[config.mk]
export PLATFORM = ihp-sg13g2
export DESIGN_NAME = clock_mode_controller
export DESIGN_NICKNAME = d
export VERILOG_FILES = /design/src/rtl/clock24_pkg.sv /design/src/rtl/button_debounce.sv /design/src/rtl/clock_mode_controller.sv
export SDC_FILE = /design/constraint.sdc
export NUM_CORES = 1
export LEC_CHECK = 0
export ABC_AREA = 1
export ABC_CLOCK_PERIOD_IN_PS = 3000
export BUFFER_PORTS_ARGS = -buffer_cell sg13g2_buf_4
export CAP_MARGIN = 20
export CORE_ASPECT_RATIO = 0.75
export CORE_MARGIN = 30
export CORE_UTILIZATION = 30
export CTS_BUF_LIST = sg13g2_buf_2 sg13g2_buf_4 sg13g2_buf_8
export DETAILED_ROUTE_END_ITERATION = 16
export PLACE_DENSITY = 0.53
export SYNTH_ARGS = -nofsm -noshare
export SYNTH_HDL_FRONTEND = slang
export SYNTH_SLANG_ARGS = --single-unit
[constraint.sdc]
create_clock -name clk -period 3 [get_ports clk]
set_clock_uncertainty 0.1 [all_clocks]
set_input_delay 0.6 -clock clk [delete_from_list [all_inputs] [get_ports clk]]
set_output_delay 0.6 -clock clk [all_outputs]
set_load 0.01 [all_outputs]
[src/rtl/clock24_pkg.sv]
// Shared encodings and BCD helpers for the 24 h clock controller.
// Imported by the debounce sub-module and the controller top.
package clock24_pkg;

  typedef enum logic [1:0] {
    MODE_RUN     = 2'd0,
    MODE_SET_HR  = 2'd1,
    MODE_SET_MIN = 2'd2
  } mode_e;

  localparam logic [7:0] HR_MAX  = 8'h23;
  localparam logic [7:0] MIN_MAX = 8'h59;

  // Bits needed to hold 0..n-1
  function automatic int ms_w(input int n);
    return (n < 2) ? 1 : $clog2(n);
  endfunction

  // {wrap, next}: BCD +1 with wrap to 00 at max
  function automatic logic [8:0] bcd_inc(
    input logic [7:0] v,
    input logic [7:0] max
  );
    logic [8:0] r;
    if (v == max)
      r = 9'h100;
    else if (v[3:0] == 4'd9)
      r = {1'b0, v[7:4] + 4'd1, 4'd0};
    else
      r = {1'b0, v[7:4], v[3:0] + 4'd1};
    return r;
  endfunction

endpackage

[src/rtl/button_debounce.sv]
// Button synchroniser, tick-based debouncer, press edge
// detector and optional auto-repeat pulse generator.
module button_debounce
  import clock24_pkg::*;
#(
  parameter int DEBOUNCE_MS     = 20,
  parameter bit REPEAT_EN       = 1'b0,
  parameter int REPEAT_DELAY_MS = 500,
  parameter int REPEAT_RATE_MS  = 200
) (
  input  logic clk,
  input  logic rst_n,
  input  logic tick,
  input  logic raw,
  input  logic clr,
  output logic pulse
);

  localparam int DW = ms_w(DEBOUNCE_MS);

  logic          s1;
  logic          s2;
  logic          level;
  logic          level_d;
  logic          rpt_fire;
  logic [DW-1:0] db_cnt;

  always_ff @(posedge clk or negedge rst_n) begin
    if (!rst_n) begin
      s1      <= 1'b0;
      s2      <= 1'b0;
      level   <= 1'b0;
      level_d <= 1'b0;
      pulse   <= 1'b0;
      db_cnt  <= '0;
    end else begin
      s1      <= raw;
      s2      <= s1;
      level_d <= level;
      pulse   <= (level & ~level_d) | rpt_fire;
      if (tick) begin
        if (s2 == level)
          db_cnt <= '0;
        else if (db_cnt == DW'(DEBOUNCE_MS - 1)) begin
          level  <= s2;
          db_cnt <= '0;
        end else
          db_cnt <= db_cnt + DW'(1);
      end
    end
  end

  generate
    if (REPEAT_EN) begin : g_rpt
      localparam int RMAX = (REPEAT_DELAY_MS > REPEAT_RATE_MS)
                          ? REPEAT_DELAY_MS : REPEAT_RATE_MS;
      localparam int RW = ms_w(RMAX);

      logic [RW-1:0] r_cnt;
      logic [RW-1:0] r_lim;
      logic          r_phase;

      // First repeat waits the long delay, later ones the rate
      assign r_lim = r_phase ? RW'(REPEAT_RATE_MS - 1)
                             : RW'(REPEAT_DELAY_MS - 1);
      assign rpt_fire = level & ~clr & tick & (r_cnt == r_lim);

      always_ff @(posedge clk or negedge rst_n) begin
        if (!rst_n) begin
          r_cnt   <= '0;
          r_phase <= 1'b0;
        end else if (!level || clr) begin
          r_cnt   <= '0;
          r_phase <= 1'b0;
        end else if (tick) begin
          if (r_cnt == r_lim) begin
            r_cnt   <= '0;
            r_phase <= 1'b1;
          end else
            r_cnt <= r_cnt + RW'(1);
        end
      end
    end else begin : g_no_rpt
      logic unused_clr;
      assign unused_clr = clr;
      assign rpt_fire   = 1'b0;
    end
  endgenerate

endmodule

[src/rtl/clock_mode_controller.sv]
// 24 h clock mode FSM, BCD time counters, set-mode blink
// and prescaler gating.
module clock_mode_controller
  import clock24_pkg::*;
#(
  parameter int DEBOUNCE_MS     = 20,
  parameter int REPEAT_DELAY_MS = 500,
  parameter int REPEAT_RATE_MS  = 200,
  parameter int BLINK_MS        = 250
) (
  input  logic       clk,
  input  logic       rst_n,
  input  logic       tick_1khz,
  input  logic       tick_min,
  input  logic       btn_mode,
  input  logic       btn_inc,
  output logic       prescaler_start,
  output logic [7:0] hours_bcd,
  output logic [7:0] minutes_bcd,
  output logic [1:0] mode,
  output logic       blink
);

  localparam int BW = ms_w(BLINK_MS);

  mode_e         mode_q;
  mode_e         mode_n;
  logic          mode_press;
  logic          inc_press;
  logic          mode_chg;
  logic [8:0]    hr_inc;
  logic [8:0]    min_inc;
  logic [7:0]    hr_n;
  logic [7:0]    min_n;
  logic          blink_n;
  logic [BW-1:0] blink_cnt;
  logic [BW-1:0] blink_cnt_n;

  button_debounce #(
    .DEBOUNCE_MS (DEBOUNCE_MS),
    .REPEAT_EN   (1'b0)
  ) u_mode_btn (
    .clk   (clk),
    .rst_n (rst_n),
    .tick  (tick_1khz),
    .raw   (btn_mode),
    .clr   (1'b0),
    .pulse (mode_press)
  );

  button_debounce #(
    .DEBOUNCE_MS     (DEBOUNCE_MS),
    .REPEAT_EN       (1'b1),
    .REPEAT_DELAY_MS (REPEAT_DELAY_MS),
    .REPEAT_RATE_MS  (REPEAT_RATE_MS)
  ) u_inc_btn (
    .clk   (clk),
    .rst_n (rst_n),
    .tick  (tick_1khz),
    .raw   (btn_inc),
    .clr   (mode_chg),
    .pulse (inc_press)
  );

  assign mode_chg = (mode_n != mode_q);
  assign hr_inc   = bcd_inc(hours_bcd, HR_MAX);
  assign min_inc  = bcd_inc(minutes_bcd, MIN_MAX);
  assign mode     = mode_q;

  always_ff @(posedge clk or negedge rst_n) begin
    if (!rst_n)
      mode_q <= MODE_RUN;
    else
      mode_q <= mode_n;
  end

  always_comb begin
    mode_n = mode_q;
    if (mode_press) begin
      unique case (mode_q)
        MODE_RUN:    mode_n = MODE_SET_HR;
        MODE_SET_HR: mode_n = MODE_SET_MIN;
        default:     mode_n = MODE_RUN;
      endcase
    end
  end

  // Increments use the current mode, so a coincident mode press
  // never swallows them
  always_comb begin
    hr_n  = hours_bcd;
    min_n = minutes_bcd;
    unique case (1'b1)
      (mode_q == MODE_RUN) && tick_min: begin
        min_n = min_inc[7:0];
        if (min_inc[8])
          hr_n = hr_inc[7:0];
      end
      (mode_q == MODE_SET_HR) && inc_press:
        hr_n = hr_inc[7:0];
      (mode_q == MODE_SET_MIN) && inc_press:
        min_n = min_inc[7:0];
      default: ;
    endcase
  end

  always_comb begin
    blink_n     = blink;
    blink_cnt_n = blink_cnt;
    if (mode_n == MODE_RUN) begin
      blink_n     = 1'b0;
      blink_cnt_n = '0;
    end else if (mode_chg) begin
      blink_n     = 1'b1;
      blink_cnt_n = '0;
    end else if (tick_1khz) begin
      if (blink_cnt == BW'(BLINK_MS - 1)) begin
        blink_n     = ~blink;
        blink_cnt_n = '0;
      end else
        blink_cnt_n = blink_cnt + BW'(1);
    end
  end

  always_ff @(posedge clk or negedge rst_n) begin
    if (!rst_n) begin
      hours_bcd       <= 8'h00;
      minutes_bcd     <= 8'h00;
      blink           <= 1'b0;
      blink_cnt       <= '0;
      prescaler_start <= 1'b0;
    end else begin
      hours_bcd       <= hr_n;
      minutes_bcd     <= min_n;
      blink           <= blink_n;
      blink_cnt       <= blink_cnt_n;
      prescaler_start <= (mode_n == MODE_RUN);
    end
  end

endmodule
==> impl_metrics.env, run 1 <==
export IMPL_grt_start_max_net_pins=17
export IMPL_postLayoutCellArea_um2=6020
export IMPL_cts_resized=0
export IMPL_wire_per_inst_um=21.8
export IMPL_clk_path_buf_depth=2
export IMPL_crit_path_end="blink_cnt[6]"
export IMPL_vias=2131
export IMPL_path_max_fanout=7
export IMPL_antenna_left=0
export IMPL_numCtsBuffers=17
export IMPL_worstReg2RegEnd="hours_bcd[4]"
export IMPL_drv_slew=0
export IMPL_yosysSeqAreaShare_pct=55.3
export IMPL_min_period_ps=1410
export IMPL_dp_worst_setup_slack_ps=1350
export IMPL_slew_headroom_pct=90.6
export IMPL_end_kind="flop"
export IMPL_worstPathCellList="buf_4, buf_1, inv_2, nand2_2, nand3_1, nor3_2, nor2_1, nor2_2"
export IMPL_drv_fanout=1
export IMPL_total_power_w=0.00241
export IMPL_die_area_um2=36600
export IMPL_die_w_um=211
export IMPL_yosys_area_top_type="dfrbpq_1"
export IMPL_tritoncts="done"
export IMPL_route_detailed_drc=0
export IMPL_cap_violations=0
export IMPL_dieHeight_um=173
export IMPL_post_place_cells=354
export IMPL_violations="max-fanout violations"
export IMPL_fillers=1075
export IMPL_insertion_delay_ps=220
export IMPL_drt_initial_drc_count=74
export IMPL_grt_pass1_wl_um=13600
export IMPL_fin_setup_tns_ps=0
export IMPL_well_tap_count=0
export IMPL_p_clk_share_pct=26.7
export IMPL_r2r_start="minutes_bcd[4]"
export IMPL_dpl_cell_area_um2=5590
export IMPL_track_usage_pct=3.23
export IMPL_via_per_inst=5.65
export IMPL_cts_setup_buffers=0
export IMPL_grt_setup_unrepaired="false"
export IMPL_crit_path_start_kind="input port"
export IMPL_drive_gt1_share_pct=19.4
export IMPL_worst_pin_slew_ps=236
export IMPL_gp_congestion=0.477
export IMPL_syn_area_um2=5140
export IMPL_initial_utilization_pct=31.1
export IMPL_crit_slowest_cell="nand3_1"
export IMPL_grt_overflow=0
export IMPL_core_um2=16500
export IMPL_avgSynthCellArea_um2=16.2
export IMPL_antennaDiodeCount=0
export IMPL_grt_pass1_vias=2353
export IMPL_dr_pass1_iters=4
export IMPL_hold_viol=0
export IMPL_intPower_w=0.00186
export IMPL_final_nets=379
export IMPL_synth_top_area_share_pct=55.3
export IMPL_period_share_pct=47.1
export IMPL_ff2ff_path_depth=8
export IMPL_fin_cells=377
export IMPL_area_growth_pct=17.2
export IMPL_ios=26
export IMPL_startpoint="tick_1khz"
export IMPL_switching_share_pct=22.6
export IMPL_cts_root_buf="buf_8"
export IMPL_syn_nets=323
export IMPL_ys_warn_count=1
export IMPL_p_comb_share_pct=16.9
export IMPL_io_buffers=25
export IMPL_setup_viol=0
export IMPL_rrSetupSlack_ps=1790
export IMPL_p_seq_share_pct=56.4
export IMPL_arrival_ps=1420
export IMPL_synth_area_leaders="dfrbpq_1 (55%), nand3_1 (5.8%), nand2_1 (5.5%)"
export IMPL_synthFlopType="dfrbpq_1"
export IMPL_hpwl_um=6350
export IMPL_slowest_delay_ps=170
export IMPL_hp_class="flop to flop"
export IMPL_power_density_nw_per_um2=400
export IMPL_whs_path_depth=0
export IMPL_routed_wl_um=8230
export IMPL_path_clk_slew_ps=30
export IMPL_ys_types=28
export IMPL_status="finished, violations left"
export IMPL_cts_hold_fix_buffers=0
export IMPL_layout_setup_ws_ps=1590
export IMPL_p_switching_w=0.000545
export IMPL_power_leakage_nw=683
export IMPL_htreeDepth=4
export IMPL_max_freq_mhz=708
export IMPL_synth_cells=317
export IMPL_cts_sinks=58
export IMPL_critical_path_class="input port to flop"
export IMPL_antenna_found_initial=0
export IMPL_rows=29
export IMPL_peakVddDrop_mv=4.01
export IMPL_ys_ff_latch=58
export IMPL_required_ps=3000
synth_stat cells (2+ instances only):
cell type  number
xor2_1          9
nor2_2          8
o21ai_1        17
nor3_2          4
nand2b_1        2
nand2_2         8
nand2_1        39
nor2b_1         5
nand4_1         4
nand3b_1        2
nand3_1        33
nor2_1         31
xnor2_1         9
inv_1          37
nor3_1         16
inv_2           6
dfrbpq_1       58
a21oi_1        19
per-stage QoR:
stage	util (%)	hold slack, ps
finish	36.4	95.7
CTS	36.4	98.2
global route	36.4	94.2
floorplan	-	83.6
global placement	33.8	84.7
detailed placement	33.8	85.4
flip-flops by register name, indices dropped and copies added, names as in the netlist, 2 cells and up:
| signal | flops |
|---|---|
| blink_cnt | 8 |
| hours_bcd | 8 |
| mode | 2 |
| minutes_bcd | 8 |
| u_inc_btn.db_cnt | 5 |
| u_mode_btn.db_cnt | 5 |
| u_inc_btn.g_rpt.r_cnt | 9 |
per-layer routing:
layer | GRT usage [%] | vias up | routed length (um)
Metal1 | - | 1200 | -
Metal2 | 7.55 | 923 | 4530
Metal3 | 5.56 | 8 | 3670
Metal4 | 0 | 0 | 32
Metal5 | 0 | - | 0
cell type report:
cell class	count	area [um^2]	area share, %
Sequential cell	58	2840	47.2
Multi-Input combinational cell	213	2010	33.5
Timing Repair Buffer	38	457	7.59
Clock buffer	17	401	6.66
Inverter	45	274	4.55
Clock inverter	6	32.7	0.542
critical path: cells and delay by family:
kind                   cells  cell delay (ps)
AND/OR/NAND/NOR            5              500
buffers and inverters      3              310
power groups by stage:
stage,combinational [W],clock [W],sequential (W)
floorplan,0.000225,0,0.00136
global placement,0.000413,0,0.00137
detailed placement,0.000416,0,0.00137
CTS,0.000419,0.000661,0.00136
global route,0.000457,0.000697,0.00138
finish,0.000406,0.000643,0.00136
kinds of logic (layout without fill, tap and decap cells):
| group | after synthesis | after routing | share of synthesized area (%) |
|---|---|---|---|
| AND/OR/NAND/NOR | 157 | 157 | 27.1 |
| flip-flops | 58 | 58 | 55.3 |
| buffers and inverters | 46 | 106 | 5.48 |
| AO/OA/AOI/OAI | 37 | 37 | 6.64 |
| XOR/XNOR | 18 | 18 | 5.09 |
| multiplexers | 1 | 1 | 0.353 |
cell usage in the layout (no fill, tap or decap), drive strengths merged:
cell type,instances
dfrbpq,58
buf,55
inv,51
nand2,47
nor2,39
nand3,33
a21oi,20
nor3,20
o21ai,17
xnor2,9
xor2,9
nor2b,6
nand4,4
nand3b,2
nand2b,2
nor4,1
or3,1
mux2,1
and3,1
and2,1
worst min-delay path by stage:
| stage | to | startpoint | slack [ps] |
|---|---|---|---|
| CTS | u_mode_btn.s2 | u_mode_btn.s1 | 100 |
| floorplan | u_inc_btn.s2 | u_inc_btn.s1 | 80 |
| global placement | u_mode_btn.s2 | u_mode_btn.s1 | 80 |
| global route | u_mode_btn.s2 | u_mode_btn.s1 | 90 |
| finish | u_inc_btn.s2 | u_inc_btn.s1 | 100 |
| detailed placement | u_mode_btn.s2 | u_mode_btn.s1 | 90 |
No activity file was read; power rests on OpenSTA's default activity.
==> run 2, diff against run 1 <==
--- a/config.mk
+++ b/config.mk
@@ -5,8 +5,8 @@
 export SDC_FILE = /design/constraint.sdc
 export NUM_CORES = 1
 export LEC_CHECK = 0
-export ABC_AREA = 1
-export ABC_CLOCK_PERIOD_IN_PS = 3000
+export ABC_AREA = 0
+export ABC_CLOCK_PERIOD_IN_PS = 1200
 export BUFFER_PORTS_ARGS = -buffer_cell sg13g2_buf_4
 export CAP_MARGIN = 20
 export CORE_ASPECT_RATIO = 0.75
@@ -14,7 +14,7 @@
 export CORE_UTILIZATION = 30
 export CTS_BUF_LIST = sg13g2_buf_2 sg13g2_buf_4 sg13g2_buf_8
 export DETAILED_ROUTE_END_ITERATION = 16
-export PLACE_DENSITY = 0.53
+export PLACE_DENSITY = 0.54
 export SYNTH_ARGS = -nofsm -noshare
 export SYNTH_HDL_FRONTEND = slang
 export SYNTH_SLANG_ARGS = --single-unit
==> constraint.sdc (replaced) <==
create_clock -name clk -period 1.2 [get_ports clk]
set_clock_uncertainty 0.1 [all_clocks]
set_input_delay 0.24 -clock clk [delete_from_list [all_inputs] [get_ports clk]]
set_output_delay 0.24 -clock clk [all_outputs]
set_load 0.01 [all_outputs]
==> run 2 against run 1 <==
  * Non-clock buffer count rose by 26
  * First-iteration DRC count rose by 34%
  * Register-to-register slack got worse by 1700 ps
  * Largest cell class unchanged
  * Die area fell by 1.4%
  * Sequential share of layout area fell by 0.82 points
  * Clock power rose to 2.5 times the previous value
  * The flow still finishes with violations (max-fanout violations)
  * Worst setup slack got worse by 1500 ps
  * Worst hold slack got worse by 2.4 ps
==> impl_metrics.env, run 2 <==
export IMPL_largest_reg_flops=9
export IMPL_tritoncts="done"
export IMPL_metal4_length_um=33
export IMPL_drive_gt1_share_pct=18.1
export IMPL_ys_ff_latch=58
export IMPL_final_common_cell="dfrbpq_1"
export IMPL_ys_types=32
export IMPL_path_max_fanout=4
export IMPL_rows=29
export IMPL_power_density_nw_per_um2=849
export IMPL_wire_per_inst_um=22.7
export IMPL_syn_area_um2=5030
export IMPL_crit_path_start_kind="flop"
export IMPL_track_usage_pct=3.24
export IMPL_synth_area_leaders="dfrbpq_1 (56%), xnor2_1 (5.5%), o21ai_1 (5.4%)"
export IMPL_final_nets=361
export IMPL_grt_setup_unrepaired="true"
export IMPL_slew_headroom_pct=90.5
export IMPL_die_area_um2=36100
export IMPL_period_share_pct=93.4
export IMPL_grt_start_max_net_pins=17
export IMPL_peakVddDrop_mv=8.56
export IMPL_hp_start="u_mode_btn.s1"
export IMPL_power_leakage_nw=667
export IMPL_via_per_inst=5.92
export IMPL_synth_cells=277
export IMPL_worst_pin_slew_ps=238
export IMPL_grt_overflow=0
export IMPL_layout_setup_ws_ps=79.6
export IMPL_final_cell_mix="dfrbpq_1 (56), o21ai_1 (30), buf_4 (28), buf_1 (28), nand2_1 (26)"
export IMPL_critical_path_class="flop to flop"
export IMPL_end_kind="flop"
export IMPL_syn_nets=283
export IMPL_synthFlopType="dfrbpq_1"
export IMPL_well_tap_count=0
export IMPL_arrival_ps=1120
export IMPL_max_freq_mhz=893
export IMPL_min_period_ps=1120
export IMPL_yosys_area_top_type="dfrbpq_1"
export IMPL_ios=26
export IMPL_drt_initial_drc_count=99
export IMPL_hold_viol=0
export IMPL_cts_root_buf="buf_8"
export IMPL_path_clk_slew_ps=30
export IMPL_grt_pass1_vias=2287
export IMPL_wl_metal3_um=3820
export IMPL_grt_pass1_wl_um=13300
export IMPL_area_growth_pct=21.9
export IMPL_hp_class="flop to flop"
export IMPL_required_ps=1200
export IMPL_drv_slew=0
export IMPL_dieHeight_um=172
export IMPL_core_um2=16400
export IMPL_vias=2124
export IMPL_startpoint="minutes_bcd[6]"
export IMPL_r2r_start="minutes_bcd[6]"
export IMPL_setup_viol=0
export IMPL_fin_setup_tns_ps=0
export IMPL_antennaDiodeCount=0
export IMPL_gp_congestion=0.475
export IMPL_io_buffers=25
export IMPL_regMostFlops="u_inc_btn.g_rpt.r_cnt"
export IMPL_initial_utilization_pct=30.7
export IMPL_ys_top_cells_by_count="dfrbpq_1 (58), o21ai_1 (30), nand2_1 (26)"
export IMPL_dp_worst_setup_slack_ps=14.7
export IMPL_yosysSeqAreaShare_pct=56.5
export IMPL_synth_top_area_share_pct=56.5
export IMPL_yosysMostFrequentCell="dfrbpq_1"
export IMPL_routed_wl_um=8150
export IMPL_antenna_left=0
export IMPL_numCtsBuffers=17
export IMPL_fillers=1061
export IMPL_route_detailed_drc=0
export IMPL_antenna_found_initial=0
export IMPL_avgSynthCellArea_um2=18.2
export IMPL_hpwl_um=6060
export IMPL_dr_pass1_iters=4
export IMPL_htreeDepth=4
export IMPL_clk_path_buf_depth=2
export IMPL_wl_metal2_um=4300
export IMPL_violations="max-fanout violations"
export IMPL_insertion_delay_ps=220
export IMPL_cts_sinks=58
export IMPL_status="finished, violations left"
export IMPL_cap_violations=0
export IMPL_die_w_um=210
export IMPL_drv_fanout=1
export IMPL_ys_warn_count=1
[run 2: changes by cell type after synthesis, sizes merged, moves of 6 or more]
cell    change
nand3      -19
xnor2      +10
nor3       -10
nand2      -20
o21ai      +13
a21oi      -12
and2        +6
mux2        +7
nor4        +6
inv        -34
nor2       -14
nand2b     +10
[run 2: through the flow]
stage	cells	hold WS (ps)	utilization, %	power, W	cell area [um^2]
floorplan	277	83.6	-	0.00326	5030
global placement	328	85.6	34.2	0.00361	5590
detailed placement	328	87.4	34.2	0.00361	5590
CTS	353	94.9	37.0	0.00525	6060
global route	359	99.3	37.5	0.00542	6130
finish	359	93.3	37.5	0.00521	6130
[run 2: metal layers]
layer	vias up	global-route usage, %	share of wire [%]
Metal1	1152	-	-
Metal5	-	0	0
Metal4	0	0	0.40
Metal3	11	5.68	47
Metal2	961	7.48	53
[run 2: cell families (layout without fill, tap and decap cells)]
| group | count (synthesis) | after routing | share of synthesized area [%] |
|---|---|---|---|
| XOR/XNOR | 27 | 27 | 7.79 |
| multiplexers | 8 | 8 | 2.89 |
| AND/OR/NAND/NOR | 124 | 124 | 21.9 |
| AO/OA/AOI/OAI | 44 | 44 | 8.55 |
| buffers and inverters | 16 | 98 | 2.38 |
| flip-flops | 58 | 58 | 56.5 |
[run 2: area by class of cell]
cell class / count / area, um^2 / area share [%]
sequential: 58 / 2840 / 46.4
multi-input combinational: 203 / 2100 / 34.2
clock buffer: 17 / 401 / 6.54
timing repair buffer: 64 / 697 / 11.4
inverter: 11 / 59.9 / 0.976
clock inverter: 6 / 32.7 / 0.532
[run 2: report_power, final]
group	internal, W	total, W	switching [W]
logic	0.000348	0.000683	0.000335
registers	0.00284	0.00292	0.0000758
clock network	0.00104	0.00161	0.000568
total	0.00423	0.00521	0.000979
[run 2: path summary, 6_finish.rpt]
check | to | cells past startpoint | slack, ps
worst max register to register | hours_bcd[7] | 5 | 80
max in group asynchronous | u_inc_btn.g_rpt.r_cnt[1] | 3 | 540
worst max-delay path | hours_bcd[7] | 5 | 80
worst min register to register | u_mode_btn.s2 | 0 | 90
worst min-delay path | u_mode_btn.s2 | 0 | 90
min in group asynchronous | minutes_bcd[4] | 1 | 130
[run 2: critical path, cell delays in order, from the launching register on]
cell	delay, ps
dfrbpq_1	180
nor2b_2	120
and4_1	200
a21oi_2	110
nor3_1	160
xor2_1	130
[run 2: timing repair]
| item | CTS | global route |
|---|---|---|
| resized for setup | 0 | 7 |
| hold endpoints to repair | 2 | 0 |
| hold buffers | 2 | 0 |
| setup buffers | 0 | 6 |
| setup endpoints to repair | 0 | 6 |
